<file path="src/rtl/led_matrix_scanner.sv">
// Double-buffered row-scan driver for a common-row RGB LED matrix.
// Each row gets BLANK all-off cycles followed by a DWELL-cycle on-window.
// Global PWM brightness gates the column drivers inside the on-window.
// A new image is latched into the shadow buffer only at the frame boundary.
// Optional feature macro: LED_MATRIX_TEST_PATTERN_EN adds a test_mode input.
// When test_mode is high, the shadow buffer is replaced by a red/green checkerboard.
module led_matrix_scanner #(
    parameter int ROWS     = 8,
    parameter int COLS     = 8,
    parameter int DWELL    = 1024,
    parameter int BLANK    = 16,
    parameter int PWM_BITS = 4
) (
    input  logic                 clock,
    input  logic                 reset_n,
    input  logic [ROWS*COLS-1:0] red_array,
    input  logic [ROWS*COLS-1:0] green_array,
    input  logic [PWM_BITS-1:0]  brightness,
    input  logic                 frame_load,
`ifdef LED_MATRIX_TEST_PATTERN_EN
    input  logic                 test_mode,
`endif
    output logic                 load_ack,
    output logic                 frame_start,
    output logic [COLS-1:0]      red_driver,
    output logic [COLS-1:0]      green_driver,
    output logic [ROWS-1:0]      row_sink
);

    // One phase counter serves both windows, so size it for the longer one.
    localparam int CNT_MAX = (DWELL > BLANK) ? DWELL : BLANK;
    localparam int CNT_W   = (CNT_MAX > 1) ? $clog2(CNT_MAX) : 1;
    localparam int ROW_W   = $clog2(ROWS);

    localparam logic [CNT_W-1:0] BLANK_LAST = CNT_W'(BLANK - 1);
    localparam logic [CNT_W-1:0] DWELL_LAST = CNT_W'(DWELL - 1);
    localparam logic [ROW_W-1:0] ROW_LAST   = ROW_W'(ROWS - 1);

    typedef enum logic {
        ST_BLANK = 1'b0,
        ST_ON    = 1'b1
    } state_t;

    state_t                 state_reg, state_next;
    logic [ROW_W-1:0]       row_reg, row_next;
    logic [CNT_W-1:0]       cnt_reg, cnt_next;
    logic [PWM_BITS-1:0]    pwm_reg, pwm_next;
    logic [PWM_BITS-1:0]    bright_reg, bright_next;
    logic                   pend_reg, pend_next;
    logic [ROWS*COLS-1:0]   red_shadow_reg, red_shadow_next;
    logic [ROWS*COLS-1:0]   green_shadow_reg, green_shadow_next;

    logic                   frame_boundary;
    logic                   do_load;
    logic                   lit;
    logic [COLS-1:0]        red_row;
    logic [COLS-1:0]        green_row;

    // First BLANK cycle of row 0 is the only point where a new image may land.
    assign frame_boundary = (state_reg == ST_BLANK) && (row_reg == '0) && (cnt_reg == '0);
    // A load request raised in the boundary cycle itself is honoured immediately.
    assign do_load        = frame_boundary && (pend_reg || frame_load);

    // State and datapath registers with synchronous active-low reset.
    always_ff @(posedge clock) begin
        if (!reset_n) begin
            state_reg        <= ST_BLANK;
            row_reg          <= '0;
            cnt_reg          <= '0;
            pwm_reg          <= '0;
            bright_reg       <= '0;
            pend_reg         <= 1'b0;
            red_shadow_reg   <= '0;
            green_shadow_reg <= '0;
        end else begin
            state_reg        <= state_next;
            row_reg          <= row_next;
            cnt_reg          <= cnt_next;
            pwm_reg          <= pwm_next;
            bright_reg       <= bright_next;
            pend_reg         <= pend_next;
            red_shadow_reg   <= red_shadow_next;
            green_shadow_reg <= green_shadow_next;
        end
    end

    // Next-state logic: BLANK/ON sequencing, row advance and load handshake.
    always_comb begin
        state_next        = state_reg;
        row_next          = row_reg;
        cnt_next          = cnt_reg + 1'b1;
        pwm_next          = pwm_reg;
        bright_next       = bright_reg;
        pend_next         = pend_reg;
        red_shadow_next   = red_shadow_reg;
        green_shadow_next = green_shadow_reg;

        case (state_reg)
            ST_BLANK: begin
                if (cnt_reg == BLANK_LAST) begin
                    state_next  = ST_ON;
                    cnt_next    = '0;
                    pwm_next    = '0;
                    bright_next = brightness;
                end
            end
            ST_ON: begin
                pwm_next = pwm_reg + 1'b1;
                if (cnt_reg == DWELL_LAST) begin
                    state_next = ST_BLANK;
                    cnt_next   = '0;
                    row_next   = (row_reg == ROW_LAST) ? '0 : row_reg + 1'b1;
                end
            end
            default: begin
                state_next = ST_BLANK;
                cnt_next   = '0;
            end
        endcase

        if (do_load) begin
            red_shadow_next   = red_array;
            green_shadow_next = green_array;
            pend_next         = 1'b0;
        end else if (frame_load) begin
            pend_next = 1'b1;
        end
    end

`ifdef LED_MATRIX_TEST_PATTERN_EN
    logic [COLS-1:0] checker_row;

    // Pixel (r,c) is red when r and c share parity; green is the complement.
    for (genvar gi = 0; gi < COLS; gi++) begin : g_checker
        assign checker_row[gi] = (row_reg[0] == 1'(gi % 2));
    end

    // Column data source: checkerboard in test mode, else the shadow row.
    always_comb begin
        red_row   = red_shadow_reg[row_reg*COLS +: COLS];
        green_row = green_shadow_reg[row_reg*COLS +: COLS];
        if (test_mode) begin
            red_row   = checker_row;
            green_row = ~checker_row;
        end
    end
`else
    // Column data source: the shadow row currently being scanned.
    always_comb begin
        red_row   = red_shadow_reg[row_reg*COLS +: COLS];
        green_row = green_shadow_reg[row_reg*COLS +: COLS];
    end
`endif

    assign lit = (state_reg == ST_ON) && (pwm_reg < bright_reg);

    // Output decode; pulses are masked while reset is held so that the first
    // frame_start lands on the first cycle with reset_n released.
    always_comb begin
        row_sink     = (state_reg == ST_ON) ? ~(ROWS'(1) << row_reg) : '1;
        red_driver   = lit ? red_row : '0;
        green_driver = lit ? green_row : '0;
        frame_start  = frame_boundary && reset_n;
        load_ack     = do_load && reset_n;
    end

endmodule

</file>
<file path="config.mk">
export PLATFORM = asap7
export DESIGN_NAME = led_matrix_scanner
export DESIGN_NICKNAME = d
export VERILOG_FILES = /design/src/rtl/led_matrix_scanner.sv
export SDC_FILE = /design/constraint.sdc
export NUM_CORES = 1
export LEC_CHECK = 0
export BUFFER_PORTS_ARGS = -buffer_cell BUFx2_ASAP7_75t_R
export CORE_MARGIN = 2.5
export CORE_UTILIZATION = 60
export CORNER = TC
export DETAILED_ROUTE_END_ITERATION = 6
export GPL_TIMING_DRIVEN = 0
export PLACE_DENSITY = 0.83
export SETUP_SLACK_MARGIN = 15.0
export SLEW_MARGIN = 0
export SYNTH_ARGS = -nofsm -noshare
export SYNTH_HDL_FRONTEND = slang
export SYNTH_SLANG_ARGS = --single-unit
</file>
<file path="constraint.sdc">
# times in ps, capacitances in fF
create_clock -name clock -period 750 [get_ports clock]
set_input_delay 75 -clock clock [delete_from_list [all_inputs] [get_ports clock]]
set_output_delay 75 -clock clock [all_outputs]
set_load 1 [all_outputs]
</file>
**After elaboration in Yosys (flattened, before gate mapping)**

Cells that the tools add are included.

- Register bits after elaboration: 151
- Logic and storage cells: 46
- Input bits: 135
- Output and inout port bits: 26

- Add/subtract/negate cells: 3
- Multiplexer cells: 12
- $lt $le $gt $ge: 1
- Eq/ne operators: 4
- Reductions and logical operators: 12
- Shift operators: 3
- Bitwise operators: 3

Operators by type and width:

| kind | number |
|---|---|
| $shiftx 64x7->8 | 2 |
| $mux 8 | 3 |
| $mux 10 | 2 |
| $pmux 10 s2 | 1 |
| $add 10x1->10 const B | 1 |
| $eq 10x10->1 const B | 1 |
| $eq 10x4->1 const B | 1 |
| $logic_not 10->1 | 1 |
| $not 8->8 | 1 |
| $pmux 4 s2 | 1 |
| $shl 1x3->8 const A | 1 |
| $logic_and 1x1->1 | 6 |
| $add 4x1->4 const B | 1 |
| $lt 4x4->1 | 1 |
| $mux 4 | 1 |
| $reduce_and 2->1 | 2 |
| $add 3x1->3 const B | 1 |
| $eq 3x3->1 const B | 1 |
| $logic_not 3->1 | 1 |
| $mux 3 | 1 |
| $mux 1 | 2 |
| $ne 2x1->1 const B | 1 |
| $not 1->1 | 2 |
| $pmux 1 s2 | 1 |
| 2 further kinds | 2 |

**Longest topological paths before layout**

Gate-level depths: netlist of run 1.

- Word-level depth: 5
- Depth in mapped cells: 8
- Depth with buffers taken out: 5

**Least setup slack after synthesis of run 1**

Ideal clock, no wire load.

- Path kind: register -> output
- Start point: register row_reg[0]
- End point: output red_driver[6]
- Arrival: 258.8 ps
- Path slack: 416.2 ps
- Data required time: 675.0 ps
- Path buffers: 2
- Stages on the path, launching flop included: 8
- Path through: DFFHQNx1 BUFx2 INVx1 NAND2x1 BUFx2 OA222x2 NAND2x1 OA211x2

- Cells in the longest elaborated chain, start to end: 2

Ends and longest elaborated chain:

| element | RTL line | text |
|---|---|---|
| start, declared | 45 | `logic [ROW_W-1:0] row_reg, row_next;` |
| start signal, assigned | 77 | `row_reg <= row_next;` |
| $shiftx 64x7->8 | 150 | `red_row = red_shadow_reg[row_reg*COLS +: COLS];` |
| $mux 8 | 161 | `red_driver = lit ? red_row : '0;` |
| end, declared | 25 | `output logic [COLS-1:0] red_driver,` |

No other way between the ends.

**Worst setup path after layout of run 1**

- Start point: register row_reg[0]
- End point: output green_driver[2]

- Cells in the longest elaborated chain, start to end: 2

Ends and longest elaborated chain:

| element | RTL line | text |
|---|---|---|
| $shiftx 64x7->8 | 151 | `green_row = green_shadow_reg[row_reg*COLS +: COLS];` |
| $mux 8 | 162 | `green_driver = lit ? green_row : '0;` |
| end, declared | 26 | `output logic [COLS-1:0] green_driver,` |

No other way between the ends.

==> flow_summary.ini, run 1 <==
[status]
status = finished clean

[worst_setup_path]
worst_ep_arrival_time_ps = 416
worstPathRequired_ps = 675
critical_path.startpoint_type = register
critPathCaptureType = output pin
cpMostUsedCell = BUFx2
slowest_stage = DFFHQNx1
crit_chain = BUFx2 -> INVx1 -> NAND2x1 -> BUFx2 -> OAI22x1 -> OR3x1 -> OA211x2 -> BUFx2
worst_r2r_path_depth = 5
worst-path-max-fanout = 10
crit_path_max_incr_delay_ps = 49
critical_path_class = register to output pin

[power_and_ir_drop]
peakVddDrop_mv = 2.20
leakagePower_nw = 110
power_density_mw_per_mm2 = 4970

[placed_design]
place_ws_ps = 354
portBuffers = 160
dpl_cell_area_sq_um = 111
gp_congestion = 0.588
hpwl_um = 2170

[cts]
tritoncts = done
htreeDepth = 4
cts_hold_buf = 0
clock-root-buffer = BUFx4
cts_buffer_depth = 2
postCtsSetupBuffers = 0
numCtsBuffers = 17
clkLatencyLatePin_ps = 84
cts_resized = 0
clkTransAtPathRegs_ps = 17
cts_sinks = 151

[sta]
setup_viol = 0
timing.final.hold_violations = 0
postLayoutSetupSlackWorst_ps = 259
maxSlewViolCount = 0
fin_setup_tns_ps = 0
tightest_slew_ps = 90.1
finClkSkew_ps = 5.89
slew_headroom_pct = 71.9
clock.fmax_mhz = 2040
period_share_pct = 65.5
rsz0062_at_grt = no
min_period_ps = 491

[global_route]
grt_overflow = 0
grt_pass1_vias = 7501
grtUsageTotal_pct = 10.2
grt_first_pass_wirelength_um = 4070
grt_max_degree = 17

[drt]
wl_m4_um = 426
viasPerCell = 8.10
drc = 0
wl_per_cell_um = 2.74
ant_nets = 0
m2Wirelength_um = 840
wl_m3_um = 1250
vias = 8102
routed_wl_um = 2740
drt_first_iter_violations = 282
drtPass1Iterations = 4

[layout]
multi_input_area_sq_um = 39.4
drive_gt1_share_pct = 35.9
register_area_sq_um = 44.0
nNetsFinal = 1031
syn2layout_area_growth_pct = 20.2
nFillCells = 788
antenna_cells = 0
fin_area_sq_um = 116

[synth]
avgSynthCellArea_sq_um = 0.135
ys_warn_count = 1
syn_area_sq_um = 96.8
syn_nets = 852
synth_async_sr_flop_share_pct = 0
synth_flop_cell = DFFHQNx1
synth_top_area_cell = DFFHQNx1
synth_cells = 717
synthTopCellsByCount = DFFHQNx1, INVx1, AO32x1
synth_top_area_share_pct = 45.5
ys_seq_area_share_pct = 45.5
synth.most_common_cell = DFFHQNx1
synth-seq-cells = 151
netlist_top_cells_area = DFFHQNx1, AO32x1, INVx1
ys_types = 31

[floorplanning]
die_y_um = 17.7
start_util_pct = 61.7
fp.dieArea_sq_um = 313
row_count = 46
core_sq_um = 157
fp.dieW_um = 17.7
io_pins = 161

[worst_hold_path]
hp-class = input port to register
min_path_cells = 2

[run]
drv_cap = 0
==> path summary, 6_finish.rpt <==
kind | from | to | slack [ps]
worst max register to register | cnt_reg[3]$_SDFF_PN0_ | row_reg[1]$_SDFFE_PN0P_ | 441
worst min register to register | green_shadow_reg[5]$_SDFFE_PN0P_ | green_shadow_reg[5]$_SDFFE_PN0P_ | 67
worst min-delay path | green_array[31] | green_shadow_reg[31]$_SDFFE_PN0P_ | 10
worst max-delay path | row_reg[0]$_SDFFE_PN0P_ | green_driver[2] | 259
==> final cells by class <==
class | count | area share (%)
buffer | 69 | 6.26
clock buffer | 26 | 4.18
clock inverter | 5 | 0.313
inverter | 139 | 5.22
multi-input combinational | 358 | 33.9
sequential | 151 | 37.8
tap | 92 | 2.31
timing repair buffer | 160 | 10.0
==> cell families after synthesis <==
kind of cell	after synthesis	share of synthesized area, %
AO/OA/AOI/OAI	236	28.6
buffers and inverters	208	13.8
flip-flops	151	45.5
AND/OR/NAND/NOR	116	11.1
XOR/XNOR	6	1.01
==> layer usage <==
layer	share of wire [%]	up-vias	track usage, %
M7	0	-	0
M6	0.036	4	0
M5	8.2	8	5.69
M4	16	161	4.65
M3	45	755	19.4
M2	31	4226	20.6
M1	-	2948	-
==> worst max-delay path: cells and delay by family (launching register included) <==
family	cells	cell delay, ps
compound gates	2	60
buf+inv	4	139
flops	1	49
simple gates	2	78
==> through the flow <==
stage	utilization, %	hold slack (ps)	total power [mW]	std cells
after floorplan	-	65.3	0.339	717
after global placement	70.8	66.3	0.358	969
after detailed placement	70.8	66.9	0.360	969
after CTS	74.2	8.92	0.578	1000
after global routing	74.2	6.13	0.590	1000
final	74.2	10.4	0.579	1000
==> cells in the final DEF (no fill, tap or decap), types with 3 or more instances in the layout <==
master	instances
AND2x2	11
AND3x1	14
AND4x1	6
AO21x1	35
AO32x1	128
BUFx10	19
BUFx12f	11
BUFx2	217
DFFHQNx1	151
INVx1	139
INVx3	5
NAND2x1	29
NOR2x1	18
OA211x2	33
OA222x2	5
OAI21x1	3
OAI22x1	28
OR2x2	5
OR3x1	19
OR4x1	6
XOR2x2	3
==> where the power goes <==
part | switching, mW | total (mW) | leakage (nW) | internal, mW
clock network | 0.0904 | 0.225 | 7.53 | 0.134
registers | 0.0120 | 0.279 | 33.7 | 0.267
logic | 0.0346 | 0.0747 | 68.3 | 0.0400
total | 0.137 | 0.579 | 110 | 0.441
No activity file was read; power rests on OpenSTA's default activity.
==> run 2: changes to the inputs <==
Settings changed: CORE_UTILIZATION 60 to 50, PLACE_DENSITY 0.83 to 0.74.
Clock period 750 ps to 420 ps, I/O delays scaled along.
==> run 2 against run 1 <==
  * Sequential share of layout area shrank 6.3 points
  * Cell area grew 20%
  * Global-route usage is 0.42 points lower
  * Wire length rose by 15%
  * Via count is 16% higher
==> flow_summary.ini, run 2 (synthesis gave the netlist of run 1 again) <==
[global_route]
grtUsageTotal_pct = 9.82
grt_pass1_vias = 8541
grt_first_pass_wirelength_um = 4490
grt_overflow = 0
grt_max_degree = 17

[placed_design]
hpwl_um = 2240
gp_congestion = 0.608
portBuffers = 160
place_ws_ps = 51.4
place_inst = 977
dpl_cell_area_sq_um = 111

[layout]
final_cells = 1279
mostFrequentLayoutCells = BUFx2, DFFHQNx1, INVx1
drive_gt1_share_pct = 50.9
nNetsFinal = 1301
antenna_cells = 0
layout_commonest_cell = BUFx2
syn2layout_area_growth_pct = 44.4
fin_area_sq_um = 140

[drt]
wl_m4_um = 422
routed_wl_um = 3160
drt_first_iter_violations = 240
wl_m3_um = 1580
viasPerCell = 7.34
vias = 9384
drc = 0
m2Wirelength_um = 996
ant_nets = 0
wl_per_cell_um = 2.47
drtPass1Iterations = 4

[sta]
rsz0062_at_grt = yes
tightest_slew_ps = 93.4
fin_setup_tns_ps = 0
timing.final.hold_violations = 0
maxSlewViolCount = 0
slew_headroom_pct = 70.8
setup_viol = 0
min_period_ps = 397
period_share_pct = 94.5
postLayoutSetupSlackWorst_ps = 23.1
clock.fmax_mhz = 2520
finClkSkew_ps = 4.75

[power_and_ir_drop]
leakagePower_nw = 136
peakVddDrop_mv = 3.86
power_density_mw_per_mm2 = 8890
power_mw = 1.24

[cts]
htreeDepth = 4
cts_buffer_depth = 2
clock-root-buffer = BUFx4
tritoncts = done
cts_sinks = 151
clkLatencyLatePin_ps = 84
numCtsBuffers = 17
clkTransAtPathRegs_ps = 16

[worst_setup_path]
critical_path.startpoint_type = register
crit_path_max_incr_delay_ps = 66
crit_path_end = green_driver[1]
critical_path_class = register to output pin
critPathCaptureType = output pin
worst_ep_arrival_time_ps = 355
worstPathRequired_ps = 378
rr_startpoint = cnt_reg[3]$_SDFF_PN0_
worst-path-max-fanout = 10
crit_chain = AO222x2 -> OA222x2 -> OA21x2 -> BUFx4f -> OA211x2 -> BUFx2
r2r-end = row_reg[1]$_SDFFE_PN0P_
reg2reg_slack_ps = 111
crit_start = pwm_reg[1]$_SDFFE_PN0P_
slowest_stage = DFFHQNx1
worst_r2r_path_depth = 5

[floorplanning]
core_sq_um = 187
row_count = 50
start_util_pct = 51.9
fp.dieArea_sq_um = 358
die_y_um = 18.9
io_pins = 161
fp.dieW_um = 18.9

[run]
drv_cap = 0

[status]
status = finished clean

[worst_hold_path]
hp-class = input port to register
[run 2: cell count changes in the layout (fill, tap and decap cells not counted), moves of 3 or more]
cell    before  now
BUFx2      217  465
BUFx3        2   14
BUFx24       1    8
BUFx6f       2    7
INVx3        5    1
BUFx4f       2    5
[run 2: per-layer routing]
layer	part of all wire (%)	up-vias	track usage, %
M1	-	3489	-
M2	32	4901	19.7
M3	50	859	20.4
M4	13	133	4.14
M5	5.1	2	3.39
M6	0.063	0	0
M7	0	-	0
[run 2: report_power, final]
part | total [mW] | leakage (nW) | switching [mW] | internal [mW]
Clock | 0.567 | 12.0 | 0.172 | 0.395
Sequential | 0.499 | 33.7 | 0.0216 | 0.477
Combinational | 0.178 | 90.7 | 0.0753 | 0.102
[run 2: repair_timing]
| item | in CTS | in global routing |
|---|---|---|
| setup endpoints to repair | 16 | 16 |
| endpoints found under the hold margin | 133 | 31 |
| pin swaps | 0 | 1 |
| setup buffers | 2 | 6 |
| hold buffers | 204 | 57 |
| resized for setup | 21 | 12 |
| gates cloned | 0 | 2 |
[run 2: final cells by class]
| type | instances | area [sq um] |
|---|---|---|
| fillers | 794 | 46.8 |
| clock buffers | 31 | 7.74 |
| well taps | 100 | 2.92 |
| clock inverters | 1 | 0.0729 |
| inverters | 139 | 6.14 |
| plain buffers | 68 | 7.80 |
| flip-flops and latches | 151 | 44.0 |
| repair buffers | 431 | 31.6 |
| multi-input cells | 358 | 39.5 |
[run 2: critical path, delay by kind of cell (launching register included)]
kind	cells	cell delay [ps]
AOI/OAI and AO/OA	4	152
DFF	1	66
buffers and inverters	2	50
[run 2: how the worst min path moves through the flow]
stage / from / endpoint / slack (ps) / cells past startpoint
2_1_floorplan: red_array[43] / red_shadow_reg[43]$_SDFFE_PN0P_ / 49 / 1
3_3_place_gp: red_array[33] / red_shadow_reg[33]$_SDFFE_PN0P_ / 66 / 2
3_5_place_dp: red_array[16] / red_shadow_reg[16]$_SDFFE_PN0P_ / 66 / 2
4_1_cts: red_array[62] / red_shadow_reg[62]$_SDFFE_PN0P_ / -22 / 2
5_1_grt: brightness[3] / bright_reg[3]$_SDFFE_PN0P_ / 2 / 3
6_report: brightness[0] / bright_reg[0]$_SDFFE_PN0P_ / 7 / 3
[run 2: through the flow]
step | utilization, % | hold WS [ps]
4_1_cts | 72.2 | -22.3
3_3_place_gp | 59.7 | 65.7
2_1_floorplan | - | 49.0
3_5_place_dp | 59.7 | 65.9
5_1_grt | 74.9 | 2.39
6_report | 74.9 | 6.59
